[src/rtl/alu_operand_sequencer_if.sv]
// rtl/alu_operand_sequencer_if.sv - request-side and ALU-side signal bundle for alu_operand_sequencer
interface alu_operand_sequencer_if #(
  parameter int width_OP  = 8,
  parameter int width_cmd = 4
);
  logic                 IN_VALID;
  logic                 IN_READY;
  logic [1:0]           IN_SEL;
  logic [width_OP-1:0]  IN_OPA;
  logic [width_OP-1:0]  IN_OPB;
  logic [width_cmd-1:0] IN_CMD;
  logic                 IN_MODE;
  logic                 IN_CIN;
  logic [width_OP-1:0]  OPA;
  logic [width_OP-1:0]  OPB;
  logic [width_cmd-1:0] CMD;
  logic                 MODE;
  logic                 CIN;
  logic                 CE;
  logic [1:0]           INP_VALID;
  logic                 RES_VALID;
  logic                 TIMEOUT_ERR;
  logic                 BUSY;

  modport slave (
    input  IN_VALID, IN_SEL, IN_OPA, IN_OPB, IN_CMD, IN_MODE, IN_CIN,
    output IN_READY, OPA, OPB, CMD, MODE, CIN, CE, INP_VALID, RES_VALID, TIMEOUT_ERR, BUSY
  );

  modport master (
    output IN_VALID, IN_SEL, IN_OPA, IN_OPB, IN_CMD, IN_MODE, IN_CIN,
    input  IN_READY, OPA, OPB, CMD, MODE, CIN, CE, INP_VALID, RES_VALID, TIMEOUT_ERR, BUSY
  );
endinterface

[src/rtl/alu_operand_sequencer.sv]
// rtl/alu_operand_sequencer.sv - pairs split operand beats and issues them to alu_final with result tracking
// Optional macro ALU_MUL_LAT_EN: multiply commands (MODE=1, CMD=9/10) wait one extra result cycle.
module alu_operand_sequencer #(
  parameter int width_OP  = 8,
  parameter int width_cmd = 4,
  parameter int TIMEOUT   = 16
) (
  input logic                    CLK,
  input logic                    RST,
  alu_operand_sequencer_if.slave bus
);
  typedef enum logic [1:0] {S_IDLE, S_COLLECT, S_ISSUE, S_WAIT_RES} state_t;

  state_t               state_q;
  logic [width_OP-1:0]  hold_a_q, hold_b_q, opa_q, opb_q;
  logic [width_cmd-1:0] hold_cmd_q, cmd_q;
  logic                 hold_mode_q, hold_cin_q, mode_q, cin_q;
  logic [1:0]           mask_q, inp_valid_q;
  logic [7:0]           win_q;
  logic [1:0]           lat_q;
  logic                 ready_q, ce_q, res_valid_q, terr_q, busy_q;

  logic                 accept_d, complete_d, expire_d, mul_d;
  logic [1:0]           sel_d, mask_d;
  logic [width_OP-1:0]  a_d, b_d;

  always_comb begin
    accept_d   = bus.IN_VALID & ready_q;
    sel_d      = accept_d ? bus.IN_SEL : 2'b00;
    mask_d     = mask_q | sel_d;
    a_d        = sel_d[0] ? bus.IN_OPA : hold_a_q;
    b_d        = sel_d[1] ? bus.IN_OPB : hold_b_q;
    complete_d = (mask_d == 2'b11);
    expire_d   = (win_q == 8'(TIMEOUT - 1));
  end

`ifdef ALU_MUL_LAT_EN
  localparam logic [width_cmd-1:0] CMD_MUL  = width_cmd'(9);
  localparam logic [width_cmd-1:0] CMD_MULS = width_cmd'(10);
  assign mul_d = mode_q & ((cmd_q == CMD_MUL) | (cmd_q == CMD_MULS));
`else
  assign mul_d = 1'b0;
`endif

  always_ff @(posedge CLK or negedge RST) begin
    if (!RST) begin
      state_q     <= S_IDLE;
      hold_a_q    <= '0;
      hold_b_q    <= '0;
      hold_cmd_q  <= '0;
      hold_mode_q <= 1'b0;
      hold_cin_q  <= 1'b0;
      opa_q       <= '0;
      opb_q       <= '0;
      cmd_q       <= '0;
      mode_q      <= 1'b0;
      cin_q       <= 1'b0;
      mask_q      <= 2'b00;
      inp_valid_q <= 2'b00;
      win_q       <= 8'd0;
      lat_q       <= 2'd0;
      ready_q     <= 1'b0;
      ce_q        <= 1'b0;
      res_valid_q <= 1'b0;
      terr_q      <= 1'b0;
      busy_q      <= 1'b0;
    end else begin
      ce_q        <= 1'b0;
      inp_valid_q <= 2'b00;
      terr_q      <= 1'b0;
      res_valid_q <= 1'b0;
      case (state_q)
        S_IDLE: begin
          ready_q <= 1'b1;
          busy_q  <= 1'b0;
          if (sel_d == 2'b11) begin
            opa_q       <= bus.IN_OPA;
            opb_q       <= bus.IN_OPB;
            cmd_q       <= bus.IN_CMD;
            mode_q      <= bus.IN_MODE;
            cin_q       <= bus.IN_CIN;
            ce_q        <= 1'b1;
            inp_valid_q <= 2'b11;
            ready_q     <= 1'b0;
            busy_q      <= 1'b1;
            state_q     <= S_ISSUE;
          end else if (sel_d != 2'b00) begin
            hold_a_q    <= a_d;
            hold_b_q    <= b_d;
            hold_cmd_q  <= bus.IN_CMD;
            hold_mode_q <= bus.IN_MODE;
            hold_cin_q  <= bus.IN_CIN;
            mask_q      <= sel_d;
            win_q       <= 8'd0;
            busy_q      <= 1'b1;
            state_q     <= S_COLLECT;
          end
        end
        S_COLLECT: begin
          win_q    <= win_q + 8'd1;
          hold_a_q <= a_d;
          hold_b_q <= b_d;
          mask_q   <= mask_d;
          // A completing beat in the expiry cycle takes priority over the timeout.
          if (complete_d || expire_d) begin
            opa_q       <= mask_d[0] ? a_d : opa_q;
            opb_q       <= mask_d[1] ? b_d : opb_q;
            cmd_q       <= hold_cmd_q;
            mode_q      <= hold_mode_q;
            cin_q       <= hold_cin_q;
            ce_q        <= 1'b1;
            inp_valid_q <= mask_d;
            terr_q      <= ~complete_d;
            ready_q     <= 1'b0;
            state_q     <= S_ISSUE;
          end
        end
        S_ISSUE: begin
          lat_q   <= mul_d ? 2'd3 : 2'd2;
          state_q <= S_WAIT_RES;
        end
        S_WAIT_RES: begin
          // lat_q counts the WAIT_RES cycles still ahead, including the current one.
          lat_q       <= lat_q - 2'd1;
          res_valid_q <= (lat_q == 2'd2);
          if (lat_q == 2'd1) begin
            ready_q <= 1'b1;
            busy_q  <= 1'b0;
            state_q <= S_IDLE;
          end
        end
        default: state_q <= S_IDLE;
      endcase
    end
  end

  assign bus.IN_READY    = ready_q;
  assign bus.OPA         = opa_q;
  assign bus.OPB         = opb_q;
  assign bus.CMD         = cmd_q;
  assign bus.MODE        = mode_q;
  assign bus.CIN         = cin_q;
  assign bus.CE          = ce_q;
  assign bus.INP_VALID   = inp_valid_q;
  assign bus.RES_VALID   = res_valid_q;
  assign bus.TIMEOUT_ERR = terr_q;
  assign bus.BUSY        = busy_q;
endmodule

[src/flat_wrapper.sv]
// flat-port wrapper written by rule: the top's interface ports become plain ports
module alu_operand_sequencer_flat 
#(
  parameter int width_OP  = 8,
  parameter int width_cmd = 4,
  parameter int TIMEOUT   = 16
)
  (CLK, RST, bus_IN_VALID, bus_IN_SEL, bus_IN_OPA, bus_IN_OPB, bus_IN_CMD, bus_IN_MODE, bus_IN_CIN, bus_IN_READY, bus_OPA, bus_OPB, bus_CMD, bus_MODE, bus_CIN, bus_CE, bus_INP_VALID, bus_RES_VALID, bus_TIMEOUT_ERR, bus_BUSY);
  alu_operand_sequencer_if #(.width_OP(width_OP), .width_cmd(width_cmd)) bus_i ();
  input logic CLK;
  input logic RST;
  input wire logic [$bits(bus_i.IN_VALID)-1:0] bus_IN_VALID;
  input wire logic [$bits(bus_i.IN_SEL)-1:0] bus_IN_SEL;
  input wire logic [$bits(bus_i.IN_OPA)-1:0] bus_IN_OPA;
  input wire logic [$bits(bus_i.IN_OPB)-1:0] bus_IN_OPB;
  input wire logic [$bits(bus_i.IN_CMD)-1:0] bus_IN_CMD;
  input wire logic [$bits(bus_i.IN_MODE)-1:0] bus_IN_MODE;
  input wire logic [$bits(bus_i.IN_CIN)-1:0] bus_IN_CIN;
  output wire logic [$bits(bus_i.IN_READY)-1:0] bus_IN_READY;
  output wire logic [$bits(bus_i.OPA)-1:0] bus_OPA;
  output wire logic [$bits(bus_i.OPB)-1:0] bus_OPB;
  output wire logic [$bits(bus_i.CMD)-1:0] bus_CMD;
  output wire logic [$bits(bus_i.MODE)-1:0] bus_MODE;
  output wire logic [$bits(bus_i.CIN)-1:0] bus_CIN;
  output wire logic [$bits(bus_i.CE)-1:0] bus_CE;
  output wire logic [$bits(bus_i.INP_VALID)-1:0] bus_INP_VALID;
  output wire logic [$bits(bus_i.RES_VALID)-1:0] bus_RES_VALID;
  output wire logic [$bits(bus_i.TIMEOUT_ERR)-1:0] bus_TIMEOUT_ERR;
  output wire logic [$bits(bus_i.BUSY)-1:0] bus_BUSY;
  assign bus_i.IN_VALID = bus_IN_VALID;
  assign bus_i.IN_SEL = bus_IN_SEL;
  assign bus_i.IN_OPA = bus_IN_OPA;
  assign bus_i.IN_OPB = bus_IN_OPB;
  assign bus_i.IN_CMD = bus_IN_CMD;
  assign bus_i.IN_MODE = bus_IN_MODE;
  assign bus_i.IN_CIN = bus_IN_CIN;
  assign bus_IN_READY = bus_i.IN_READY;
  assign bus_OPA = bus_i.OPA;
  assign bus_OPB = bus_i.OPB;
  assign bus_CMD = bus_i.CMD;
  assign bus_MODE = bus_i.MODE;
  assign bus_CIN = bus_i.CIN;
  assign bus_CE = bus_i.CE;
  assign bus_INP_VALID = bus_i.INP_VALID;
  assign bus_RES_VALID = bus_i.RES_VALID;
  assign bus_TIMEOUT_ERR = bus_i.TIMEOUT_ERR;
  assign bus_BUSY = bus_i.BUSY;
  alu_operand_sequencer #(.width_OP(width_OP), .width_cmd(width_cmd), .TIMEOUT(TIMEOUT)) u_core (.CLK(CLK), .RST(RST), .bus(bus_i));
endmodule
[config.mk]
export PLATFORM = ihp-sg13g2
export DESIGN_NAME = alu_operand_sequencer_flat
export DESIGN_NICKNAME = d
export VERILOG_FILES = /design/src/rtl/alu_operand_sequencer_if.sv /design/src/rtl/alu_operand_sequencer.sv /design/src/flat_wrapper.sv
export SDC_FILE = /design/constraint.sdc
export NUM_CORES = 1
export LEC_CHECK = 0
export ABC_AREA = 1
export BUFFER_PORTS_ARGS = -buffer_cell sg13g2_buf_1
export CORE_MARGIN = 24
export CORE_UTILIZATION = 35
export CTS_BUF_LIST = sg13g2_buf_8
export CTS_CLUSTER_DIAMETER = 200
export DETAILED_ROUTE_END_ITERATION = 10
export GPL_TIMING_DRIVEN = 1
export PLACE_DENSITY_LB_ADDON = 0.2
export SKIP_LAST_GASP = 1
export SLEW_MARGIN = 20
export SYNTH_ARGS = -nofsm -noshare
export SYNTH_HDL_FRONTEND = slang
export SYNTH_SLANG_ARGS = --single-unit
[constraint.sdc]
create_clock -name CLK -period 1.45 [get_ports CLK]
set_input_delay 0.29 -clock CLK [delete_from_list [all_inputs] [get_ports CLK]]
set_output_delay 0.29 -clock CLK [all_outputs]
set_load 0.05 [all_outputs]
**After elaboration in Yosys (flattened, before gate mapping)**

Index checks and enable logic that the tools add are counted.

- Input port bits: 27
- Flip-flop bits (word level): 65
- Output and inout port bits: 29

- Bitwise operators: 4
- Multiplexer cells: 55
- Add/subtract/negate cells: 2
- Reduce and logical (&&, ||, !) cells: 15
- Equality and inequality tests: 16

Operators by type and width:

| cell | number |
|---|---|
| $mux W8 | 14 |
| $pmux W8 S2 | 5 |
| $mux W2 | 9 |
| $mux W1 | 15 |
| $reduce_and A3 Y1 | 5 |
| $ne A2 B1 Y1 const B | 6 |
| $pmux W2 S2 | 3 |
| $eq A2 B2 Y1 const B | 5 |
| $add A8 B1 Y8 const B | 1 |
| $eq A8 B4 Y1 const B | 1 |
| $mux W4 | 2 |
| $pmux W1 S2 | 4 |
| $pmux W2 S4 | 1 |
| $pmux W4 S2 | 1 |
| $reduce_and A4 Y1 | 2 |
| $reduce_bool A2 Y1 | 4 |
| $eq A2 B1 Y1 const B | 2 |
| $ne A3 B1 Y1 const B | 1 |
| $pmux W1 S3 | 1 |
| $reduce_bool A3 Y1 | 1 |
| $logic_not A2 Y1 | 1 |
| $ne A2 B2 Y1 const B | 1 |
| $not A1 Y1 | 2 |
| $or A2 B2 Y2 | 1 |
| 4 further kinds | 4 |

**Longest topological paths before layout**

Gate-level depths: netlist of run 1.

- Depth after elaboration: 7
- Mapped depth: 10
- Gate-level depth less buffers: 9

**Worst setup path after synthesis of run 1**

OpenSTA, ideal clock, no wires.

- Path kind: reg-to-reg
- From: reg u_core.ready_q (netlist: u_core.bus.IN_READY)
- To: reg u_core.cmd_q[0] (netlist: u_core.bus.CMD[0])
- Period minus slack after synthesis: 1180 ps
- Required time: 1326 ps
- Path slack: 270 ps
- Path buffers: 2
- Setup time: 124 ps
- Arrival time: 1056 ps
- Stages on the path, launching flop included: 9
- Cell sequence: dfrbpq_1 nand3_1 buf_2 nand3_1 nand2_2 a21oi_2 buf_8 nor2_1 a21oi_1

- Cells in the longest elaborated chain, start to end: 7

RTL lines:

| item | line | source |
|---|---|---|
| start: declaration | alu_operand_sequencer.sv:21 | `logic ready_q, ce_q, res_valid_q, terr_q, busy_q;` |
| start signal: assignment | alu_operand_sequencer.sv:62 | `ready_q <= 1'b0;` |
| start signal: assignment | alu_operand_sequencer.sv:74 | `ready_q <= 1'b1;` |
| start signal: assignment | alu_operand_sequencer.sv:84 | `ready_q <= 1'b0;` |
| $and A1 B1 Y1 (*) | alu_operand_sequencer.sv:28 | `accept_d = bus.IN_VALID & ready_q;` |
| $mux W2 (*) | alu_operand_sequencer.sv:29 | `sel_d = accept_d ? bus.IN_SEL : 2'b00;` |
| $or A2 B2 Y2 | alu_operand_sequencer.sv:30 | `mask_d = mask_q \| sel_d;` |
| $eq A2 B2 Y1 | alu_operand_sequencer.sv:33 | `complete_d = (mask_d == 2'b11);` |
| $logic_or A1 B1 Y1 | alu_operand_sequencer.sv:105 | `if (complete_d \|\| expire_d) begin` |
| $ne A2 B1 Y1 (no source line) | n/a |  |
| $reduce_and A3 Y1 (no source line) (*) | n/a |  |
| end signal: assignment | alu_operand_sequencer.sv:79 | `cmd_q <= bus.IN_CMD;` |
| end signal: assignment | alu_operand_sequencer.sv:108 | `cmd_q <= hold_cmd_q;` |
| end: declaration | alu_operand_sequencer.sv:16 | `logic [width_cmd-1:0] hold_cmd_q, cmd_q;` |

Mark *: on every way between the ends. The rest lies on a longest branch, timed or not.
A chain may end at the register's enable or synchronous reset.

**Worst setup path in the final report of run 1**

- From: reg u_core.ready_q (netlist: u_core.bus.IN_READY)
- To: reg u_core.hold_b_q[2]

- Cells in the longest elaborated chain, start to end: 6

RTL lines:

| item | line | source |
|---|---|---|
| $and A1 B1 Y1 (*) | alu_operand_sequencer.sv:28 |  |
| $mux W2 (*) | alu_operand_sequencer.sv:29 |  |
| $mux W8 | alu_operand_sequencer.sv:32 | `b_d = sel_d[1] ? bus.IN_OPB : hold_b_q;` |
| $mux W8 | alu_operand_sequencer.sv:87 | `end else if (sel_d != 2'b00) begin` |
| $mux W8 | alu_operand_sequencer.sv:76 | `if (sel_d == 2'b11) begin` |
| $pmux W8 S2 | alu_operand_sequencer.sv:72 | `case (state_q)` |
| end signal: assignment | alu_operand_sequencer.sv:49 | `hold_b_q <= '0;` |
| end signal: assignment | alu_operand_sequencer.sv:89 | `hold_b_q <= b_d;` |
| end signal: assignment | alu_operand_sequencer.sv:102 | `hold_b_q <= b_d;` |
| end: declaration | alu_operand_sequencer.sv:15 | `logic [width_OP-1:0] hold_a_q, hold_b_q, opa_q, opb_q;` |

Mark *: on every way between the ends. The rest lies on a longest branch, timed or not. The select of a mux whose other input is x is not followed.

==> results of run 1 <==
cells in the final DEF, fill, tap and decap left out:
cell type / n
nand2_1: 95
buf_1: 95
dfrbpq_1: 65
inv_1: 63
o21ai_1: 56
a21oi_1: 35
nor2_1: 35
nand3_1: 28
buf_8: 18
buf_2: 7
nand2_2: 5
nor2_2: 3
nor2b_1: 2
nor4_1: 1
and2_1: 1
a21oi_2: 1
nor3_1: 1
nand4_1: 1
logic make-up (layout without fill, tap and decap cells):
| kind of cell | after synthesis | in the layout | share of synthesized area (%) |
|---|---|---|---|
| AOI/OAI and AO/OA | 92 | 92 | 14.1 |
| DFF | 65 | 65 | 53.6 |
| and+or+nand+nor | 172 | 172 | 22.5 |
| buffers and inverters | 70 | 183 | 9.69 |
through the flow:
step	power, mW	worst slack [ps]
floorplan	6.00	270
global placement	6.47	138
detailed placement	6.51	39.0
CTS	7.98	133
global route	8.44	2.35
finish	7.91	173
final cells by class:
type	count	area, µm²
Fill cell	1040	9340
Sequential cell	65	3180
Multi-Input combinational cell	264	2180
Timing Repair Buffer	103	777
Clock buffer	17	401
Inverter	48	261
Clock inverter	15	81.6
timing repair:
action | CTS | global route
hold buffers | 0 | 0
gates resized for setup | 0 | 1
endpoints found under the setup margin | 0 | 2
final timing paths:
kind | cells past startpoint | endpoint
min in group asynchronous | 1 | u_core.hold_a_q[7]
worst max-delay path | 8 | u_core.hold_b_q[2]
worst max register to register | 8 | u_core.hold_b_q[2]
worst min register to register | 2 | u_core.hold_a_q[1]
max in group asynchronous | 3 | u_core.bus.CMD[1]
worst min-delay path | 3 | u_core.hold_cmd_q[0]
registers in the layout (all words and copies together), names as in the netlist:
signal	count
u_core.hold_cmd_q	4
u_core.hold_a_q	8
u_core.state_q	2
u_core.bus.CIN	1
u_core.bus.INP_VALID	2
u_core.win_q	8
u_core.bus.CMD	4
u_core.mask_q	2
u_core.hold_cin_q	1
u_core.bus.IN_READY	1
u_core.bus.BUSY	1
u_core.bus.RES_VALID	1
u_core.bus.OPB	8
u_core.hold_b_q	8
u_core.bus.CE	1
u_core.bus.OPA	8
u_core.hold_mode_q	1
u_core.lat_q	2
u_core.bus.TIMEOUT_ERR	1
u_core.bus.MODE	1
worst max-delay path, cell delays in order (launching register included):
cell      delay (ps)
dfrbpq_1         230
nand3_1          150
nand2_1           80
nor2b_1           70
inv_1             50
nand3_1          150
buf_1            130
buf_1            150
o21ai_1          130
power groups by stage:
stage,clock network (mW),logic (mW),registers [mW]
floorplan,0,1.63,4.36
global placement,0,2.64,3.83
detailed placement,0,2.67,3.84
CTS,1.47,2.69,3.82
global route,1.55,3.01,3.88
finish,1.44,2.66,3.81
routing by layer:
layer | part of all wire, % | GRT usage [%] | vias up
Metal1 | - | - | 1538
Metal2 | 50 | 11.3 | 1234
Metal3 | 49 | 8.54 | 27
Metal4 | 0.81 | 0 | 0
Metal5 | 0 | 0 | -
==> flow_metrics.env, run 1 <==
export IMPL_yosys_cell_count_top_type="nand2_1"
export IMPL_die_area_um2=31800
export IMPL_finClkSkew_ps=6.21
export IMPL_combPwrFrac_pct=33.6
export IMPL_ys_seq_area_share_pct=53.6
export IMPL_syn_inst=399
export IMPL_yosys_cell_types_count=19
export IMPL_p_leak_nw=610
export IMPL_core_um2=16200
export IMPL_grt_max_degree=17
export IMPL_p_sw_share_pct=33.9
export IMPL_seq_power_share_pct=48.2
export IMPL_cts_setup_buffers=0
export IMPL_final_antenna_net_count=0
export IMPL_rsz0062_at_grt="no"
export IMPL_num_rows=33
export IMPL_io_buffers=55
export IMPL_internal_power_mw=5.23
export IMPL_power_density_nw_per_um2=1150
export IMPL_fin_nets=526
export IMPL_max_slew_margin_pct=87.9
export IMPL_hp_class="input port to flip-flop"
export IMPL_dp_cells=480
export IMPL_die_x_um=178
export IMPL_cts_buffers=17
export IMPL_worstSetupPathType="flip-flop to flip-flop"
export IMPL_dr_pass1_iters=4
export IMPL_drv_cap=0
export IMPL_metal4_length_um=89
export IMPL_via_per_inst=5.47
export IMPL_worst_ep_arrival_time_ps=1360
export IMPL_ys_warn_count=1
export IMPL_clock_latency_ps=230
export IMPL_endpoint_kind="flip-flop"
export IMPL_cts_sinks=65
export IMPL_path_clk_slew_ps=30
export IMPL_root_buffer="buf_8"
export IMPL_antenna_found_initial=0
export IMPL_syn_cell_area_um2=5940
export IMPL_ys_ff_latch=65
export IMPL_syn2layout_area_growth_pct=16.0
export IMPL_grt_pass1_vias=2848
export IMPL_io_pins=56
export IMPL_metal3WireLength_um=5430
export IMPL_clkPwrFrac_pct=18.2
export IMPL_worst_slew_pin_slew_ps=305
export IMPL_path_max_fanout=8
export IMPL_synth_ff_type="dfrbpq_1"
export IMPL_whs_ps=258
export IMPL_grt_pass1_wl_um=17500
export IMPL_synth_top_area_cell="dfrbpq_1"
export IMPL_final_layout_size_suffix_gt1_share_pct=6.64
export IMPL_fin_area_um2=6890
export IMPL_hold_start="bus_IN_CMD[0]"
export IMPL_htree_num_levels=4
export IMPL_rr_startpoint="u_core.bus.IN_READY"
export IMPL_n_tap_cell=0
export IMPL_hold_viol=0
export IMPL_layoutNonFillerInstCount=512
export IMPL_cts_tree="done"
export IMPL_final_util_pct=42.4
export IMPL_vias=2799
export IMPL_startpoint_type="flip-flop"
export IMPL_die_h_um=178
export IMPL_n_antenna_cell=0
export IMPL_start_util_pct=36.6
export IMPL_period_share_pct=88.1
export IMPL_slew_violations=0
export IMPL_place_area_um2=6400
export IMPL_clockBufferDepth=2
export IMPL_synth_common_cells="nand2_1 (95), dfrbpq_1 (65), o21ai_1 (56), inv_1 (48), nor2_1 (36)"
export IMPL_power_switching_mw=2.68
export IMPL_place_gp_congestion=0.483
export IMPL_setup_viol=0
export IMPL_synth_area_leaders="dfrbpq_1 (54%), nand2_1 (12%), o21ai_1 (8.6%)"
export IMPL_synth_top_area_share_pct=53.6
export IMPL_cp_required_ps=1540
export IMPL_fin_crit_ps=1280
export IMPL_r2r_slack_ps=170
export IMPL_drc_errors=0
export IMPL_fin_setup_tns_ps=0
export IMPL_grt_ovfl_total=0
export IMPL_cp_startpoint="u_core.bus.IN_READY"
export IMPL_wl_metal2_um=5520
export IMPL_status="finished with violations"
export IMPL_fmax_ghz=0.783
export IMPL_wl_um=11000
export IMPL_drtIter0Drc=121
export IMPL_synth_fp_nets=426
export IMPL_grt_util_all_layers_pct=4.90
export IMPL_violations="fanout limit"
export IMPL_hpwl_um=8550
export IMPL_max_vdd_ir_drop_uv=12500
export IMPL_syn_avg_cell_area_um2=14.9
export IMPL_wl_per_cell_um=21.6
export IMPL_drv_fanout=1
Power figures use the tool's default switching activity.
==> run 2, diff against run 1 <==
--- a/config.mk
+++ b/config.mk
@@ -5,17 +5,16 @@
 export SDC_FILE = /design/constraint.sdc
 export NUM_CORES = 1
 export LEC_CHECK = 0
-export ABC_AREA = 1
-export BUFFER_PORTS_ARGS = -buffer_cell sg13g2_buf_1
+export ABC_AREA = 0
 export CORE_MARGIN = 24
 export CORE_UTILIZATION = 35
 export CTS_BUF_LIST = sg13g2_buf_8
 export CTS_CLUSTER_DIAMETER = 200
 export DETAILED_ROUTE_END_ITERATION = 10
+export DONT_BUFFER_PORTS = 1
 export GPL_TIMING_DRIVEN = 1
 export PLACE_DENSITY_LB_ADDON = 0.2
 export SKIP_LAST_GASP = 1
-export SLEW_MARGIN = 20
 export SYNTH_ARGS = -nofsm -noshare
 export SYNTH_HDL_FRONTEND = slang
 export SYNTH_SLANG_ARGS = --single-unit
==> flow_metrics.env, run 2 <==
export IMPL_fin_nets=311
export IMPL_wl_um=10100
export IMPL_p_leak_nw=608
export IMPL_busiest_layer="Metal2"
export IMPL_die_h_um=174
export IMPL_total_power_mw=7.20
export IMPL_max_vdd_ir_drop_uv=11300
export IMPL_place_gp_congestion=0.500
export IMPL_wl_per_cell_um=33.9
export IMPL_die_x_um=174
export IMPL_setup_viol=0
export IMPL_synth_ff_type="dfrbpq_1"
export IMPL_fill_cells=901
export IMPL_num_rows=32
export IMPL_drtIter0Drc=108
export IMPL_reg2reg_depth=5
export IMPL_dr_pass1_iters=4
export IMPL_cp_required_ps=1560
export IMPL_p_sw_share_pct=28.1
export IMPL_synth_top_area_share_pct=57.1
export IMPL_syn_cell_area_um2=5570
export IMPL_start_util_pct=36.6
export IMPL_hpwl_um=7160
export IMPL_syn2layout_area_growth_pct=9.77
export IMPL_violations="fanout limit"
export IMPL_startpoint_type="flip-flop"
export IMPL_hold_viol=0
export IMPL_slowest_stage="nor4_1"
export IMPL_fmax_ghz=0.756
export IMPL_yosys_cell_types_count=28
export IMPL_vias=2000
export IMPL_internal_power_mw=5.17
export IMPL_worst_ep_arrival_time_ps=1430
export IMPL_finClkSkew_ps=2.96
export IMPL_drv_fanout=1
export IMPL_yosys_cell_count_top_type="dfrbpq_1"
export IMPL_cp_top_family="simple AND/OR/NAND/NOR gates"
export IMPL_n_antenna_cell=0
export IMPL_hp_class="input port to asynchronous set/reset pin"
export IMPL_cts_hold_buffers=0
export IMPL_clock_latency_ps=220
export IMPL_syn_inst=260
export IMPL_max_slew_margin_pct=84.6
export IMPL_grt_pass1_vias=2182
export IMPL_path_cells="nor4_1 > nand2_1 > a221oi_1 > buf_8 > mux2_1"
export IMPL_synth_fp_nets=287
export IMPL_layout_common_cells="dfrbpq_1 (65), mux2_1 (63), nor2_1 (28), inv_1 (22), buf_8 (20)"
export IMPL_clkPwrFrac_pct=19.9
export IMPL_path_clk_slew_ps=30
export IMPL_status="finished with violations"
export IMPL_root_buffer="buf_8"
export IMPL_synth_area_leaders="dfrbpq_1 (57%), mux2_1 (21%), nor2_1 (3.6%)"
export IMPL_final_common_cell="dfrbpq_1"
export IMPL_grt_pass1_wl_um=15300
export IMPL_worstSetupPathType="flip-flop to flip-flop"
export IMPL_syn_avg_cell_area_um2=21.4
export IMPL_ys_warn_count=1
export IMPL_path_max_fanout=8
export IMPL_final_layout_size_suffix_gt1_share_pct=8.42
export IMPL_combPwrFrac_pct=17.3
export IMPL_n_tap_cell=0
export IMPL_cts_sinks=65
export IMPL_use_metal2_pct=10.6
export IMPL_via_per_inst=6.73
export IMPL_grt_util_metal3_pct=8.08
export IMPL_ys_seq_area_share_pct=57.1
export IMPL_synth_common_cells="dfrbpq_1 (65), mux2_1 (63), nor2_1 (28), o21ai_1 (13), a221oi_1 (10)"
export IMPL_grt_use_metal4_pct=0
export IMPL_drv_cap=0
export IMPL_crit_end="u_core.bus.OPB[3]"
export IMPL_cp_startpoint="u_core.win_q[4]"
export IMPL_rsz0062_at_grt="no"
export IMPL_r2r_slack_ps=130
export IMPL_ys_ff_latch=65
export IMPL_fin_crit_ps=1320
export IMPL_grt_ovfl_total=0
export IMPL_period_share_pct=91.2
export IMPL_seq_power_share_pct=62.8
export IMPL_slew_violations=0
export IMPL_post_cts_resized=0
export IMPL_htree_num_levels=4
export IMPL_power_switching_mw=2.02
export IMPL_cts_setup_buffers=0
export IMPL_final_antenna_net_count=0
export IMPL_core_um2=15200
export IMPL_cts_tree="done"
export IMPL_fin_setup_tns_ps=0
export IMPL_antenna_found_initial=0
export IMPL_endpoint_kind="flip-flop"
export IMPL_io_pins=56
export IMPL_regToRegEndpoint="u_core.bus.OPB[3]"
export IMPL_max_stage_delay_ps=280
export IMPL_grt_max_degree=66
export IMPL_grt_util_all_layers_pct=4.60
export IMPL_drc_errors=0
export IMPL_power_density_nw_per_um2=1180
export IMPL_synth_top_area_cell="dfrbpq_1"
export IMPL_cp_depth=5
export IMPL_die_area_um2=30300
export IMPL_cts_buffers=17
export IMPL_io_buffers=0
export IMPL_worst_slew_pin_slew_ps=387
export IMPL_rr_startpoint="u_core.win_q[4]"
export IMPL_clockBufferDepth=2
export IMPL_crit_buf_inv=1
run 2: power by group through the flow:
stage	combinational (mW)	clock (mW)	sequential, mW
after floorplan	1.02	0	4.43
final	1.25	1.43	4.52
after global placement	1.24	0	4.57
after detailed placement	1.26	0	4.58
after global routing	1.38	1.54	4.63
after CTS	1.26	1.46	4.56
run 2: logic make-up (layout without fill, tap and decap cells):
| group | after synthesis | in the layout | synth area share, % |
|---|---|---|---|
| buffers and inverters | 20 | 57 | 2.87 |
| AND/OR/NAND/NOR | 80 | 80 | 12.9 |
| XOR/XNOR | 1 | 1 | 0.261 |
| AO/OA/AOI/OAI | 31 | 31 | 6.28 |
| flip-flops | 65 | 65 | 57.1 |
| multiplexers | 63 | 63 | 20.5 |
run 2: how the worst min path moves through the flow:
stage / endpoint / slack [ps] / start / depth (start not counted)
6_report: u_core.lat_q[0] / 180 / RST / 0
3_3_place_gp: u_core.bus.RES_VALID / 300 / u_core.lat_q[1] / 2
5_1_grt: u_core.hold_b_q[3] / 170 / bus_IN_OPB[3] / 1
4_1_cts: u_core.hold_b_q[3] / 180 / bus_IN_OPB[3] / 1
3_5_place_dp: u_core.bus.RES_VALID / 300 / u_core.lat_q[1] / 2
2_1_floorplan: u_core.bus.RES_VALID / 280 / u_core.lat_q[1] / 2
run 2: layout make-up:
| type | count | area, µm² | share of cell area [%] |
|---|---|---|---|
| Timing Repair Buffer | 18 | 183 | 3.00 |
| Clock inverter | 15 | 81.6 | 1.33 |
| Sequential cell | 65 | 3180 | 52.1 |
| Clock buffer | 17 | 401 | 6.56 |
| Multi-Input combinational cell | 175 | 2230 | 36.4 |
| Inverter | 7 | 38.1 | 0.623 |
run 2: metal layers:
layer	wire [µm]	up-vias	part of all wire (%)
Metal2	4990	935	50
Metal3	4960	18	49
Metal4	123	0	1.2
Metal5	0	-	0
Metal1	-	1047	-
run 2: metrics by stage:
step | hold slack (ps) | cell area (µm²) | std cells | worst slack, ps | util, %
after floorplan | 277 | 5570 | 260 | 121 | -
after global placement | 299 | 5630 | 265 | 171 | 37.0
after detailed placement | 296 | 5630 | 265 | 117 | 37.0
after CTS | 175 | 6120 | 297 | 114 | 40.2
after global routing | 165 | 6120 | 297 | 10.4 | 40.2
final | 177 | 6120 | 297 | 127 | 40.2
==> run 3, diff against run 2 <==
--- a/config.mk
+++ b/config.mk
@@ -5,9 +5,9 @@
 export SDC_FILE = /design/constraint.sdc
 export NUM_CORES = 1
 export LEC_CHECK = 0
-export ABC_AREA = 0
+export ABC_AREA = 1
 export CORE_MARGIN = 24
-export CORE_UTILIZATION = 35
+export CORE_UTILIZATION = 29
 export CTS_BUF_LIST = sg13g2_buf_8
 export CTS_CLUSTER_DIAMETER = 200
 export DETAILED_ROUTE_END_ITERATION = 10
==> flow_metrics.env, run 3 (synthesis results as in run 1) <==
export IMPL_cp_required_ps=1530
export IMPL_fin_setup_tns_ps=0
export IMPL_finalWorstSetupSlack_ps=186
export IMPL_power_density_nw_per_um2=1210
export IMPL_status="finished with violations"
export IMPL_cts_tree="done"
export IMPL_path_cells="nor2_1 > nor2b_1 > inv_1 > nand3_1 > buf_2 > buf_1 > nand2_1 > o21ai_1"
export IMPL_grt_max_degree=66
export IMPL_r2r_slack_ps=190
export IMPL_htree_num_levels=4
export IMPL_multiInputGateArea_um2=2180
export IMPL_reg2reg_depth=8
export IMPL_clock_latency_ps=220
export IMPL_antenna_found_initial=0
export IMPL_die_h_um=191
export IMPL_worst_slew_pin_slew_ps=329
export IMPL_final_common_cell="nand2_1"
export IMPL_fmax_ghz=0.791
export IMPL_post_cts_resized=0
export IMPL_vias=2549
export IMPL_cts_setup_buffers=0
export IMPL_metal4_length_um=7
export IMPL_num_rows=37
export IMPL_rr_startpoint="u_core.state_q[1]"
export IMPL_die_area_um2=36500
export IMPL_wl_per_cell_um=24.6
export IMPL_fin_crit_ps=1260
export IMPL_max_stage_delay_ps=250
export IMPL_path_max_fanout=8
export IMPL_whs_ps=178
export IMPL_worstSetupPathType="flip-flop to flip-flop"
export IMPL_start_util_pct=29.7
export IMPL_grt_pass1_wl_um=17600
export IMPL_top_layer="Metal4"
export IMPL_fin_nets=462
export IMPL_period_share_pct=87.2
export IMPL_crit_end="u_core.hold_a_q[3]"
export IMPL_via_per_inst=5.69
export IMPL_io_buffers=0
export IMPL_hold_viol=0
export IMPL_drv_fanout=1
export IMPL_fin_area_um2=6420
export IMPL_root_buffer="buf_8"
export IMPL_wl_um=11000
export IMPL_worst_ep_arrival_time_ps=1350
export IMPL_startpoint_type="flip-flop"
export IMPL_hpwl_um=8200
export IMPL_setup_viol=0
export IMPL_max_vdd_ir_drop_uv=9430
export IMPL_io_pins=56
export IMPL_metal3WireLength_um=5470
export IMPL_syn2layout_area_growth_pct=8.07
export IMPL_layout_common_cells="nand2_1 (95), dfrbpq_1 (65), inv_1 (63), o21ai_1 (56), nor2_1 (36)"
export IMPL_cts_sinks=65
export IMPL_drv_cap=0
export IMPL_fill_cells=1350
export IMPL_final_antenna_net_count=0
export IMPL_grt_ovfl_total=0
export IMPL_grt_util_all_layers_pct=4.33
export IMPL_die_x_um=191
export IMPL_p_leak_nw=871
export IMPL_drtIter0Drc=86
export IMPL_max_slew_margin_pct=86.9
export IMPL_clockBufferDepth=2
export IMPL_core_um2=20000
export IMPL_n_antenna_cell=0
export IMPL_cp_startpoint="u_core.state_q[1]"
export IMPL_n_tap_cell=0
export IMPL_place_gp_congestion=0.500
export IMPL_cts_hold_buffers=0
export IMPL_hp_class="input port to asynchronous set/reset pin"
export IMPL_slew_violations=0
export IMPL_cts_buffers=17
export IMPL_seq_area_um2=3180
export IMPL_regToRegEndpoint="u_core.hold_a_q[3]"
export IMPL_wl_metal2_um=5520
export IMPL_grt_pass1_vias=2743
export IMPL_rsz0062_at_grt="no"
export IMPL_place_area_um2=5930
export IMPL_endpoint_kind="flip-flop"
export IMPL_final_layout_size_suffix_gt1_share_pct=7.14
export IMPL_final_util_pct=32.1
export IMPL_path_clk_slew_ps=30
export IMPL_violations="fanout limit"
export IMPL_drc_errors=0
export IMPL_finClkSkew_ps=4.53
export IMPL_pre_cts_slack_ps=177
export IMPL_dr_pass1_iters=4
export IMPL_slowest_stage="dfrbpq_1"
==> run 3: worst min-delay path by stage <==
| stage | end | start |
|---|---|---|
| floorplan | u_core.hold_b_q[0] | u_core.hold_b_q[0] |
| global placement | u_core.hold_b_q[2] | u_core.hold_b_q[2] |
| detailed placement | u_core.hold_b_q[6] | u_core.hold_b_q[6] |
| CTS | u_core.hold_cin_q | bus_IN_CIN |
| global route | u_core.hold_cin_q | bus_IN_CIN |
| finish | u_core.bus.OPA[1] | RST |
==> run 3: per-layer routing <==
metal	GRT usage, %	up-vias
Metal5	0	-
Metal4	0	0
Metal3	8.02	4
Metal2	9.40	1131
Metal1	-	1414
==> run 3: critical path, delay by kind of cell, from the launching register on <==
family / cells / cell delay, ps
compound gates: 1 / 50
buf+inv: 3 / 360
flops: 1 / 250
simple gates: 4 / 460
==> run 3: area by class of cell <==
type | instances | share of cell area (%)
inverters | 48 | 4.07
flip-flops and latches | 65 | 49.6
repair buffers | 39 | 4.83
multi-input cells | 264 | 34.0
clock buffers | 17 | 6.25
clock inverters | 15 | 1.27
==> run 3: where the power goes <==
group / total [mW] / internal (mW) / switching [mW]
combinational: 1.88 / 0.709 / 1.17
sequential: 4.44 / 3.55 / 0.884
clock: 1.44 / 0.883 / 0.553
total: 7.76 / 5.15 / 2.61
==> run 3: metrics by stage <==
stage,instances,total power [mW]
after global placement,416,6.35
after floorplan,399,6.00
after detailed placement,416,6.38
after CTS,448,7.85
after global routing,448,8.29
final,448,7.76
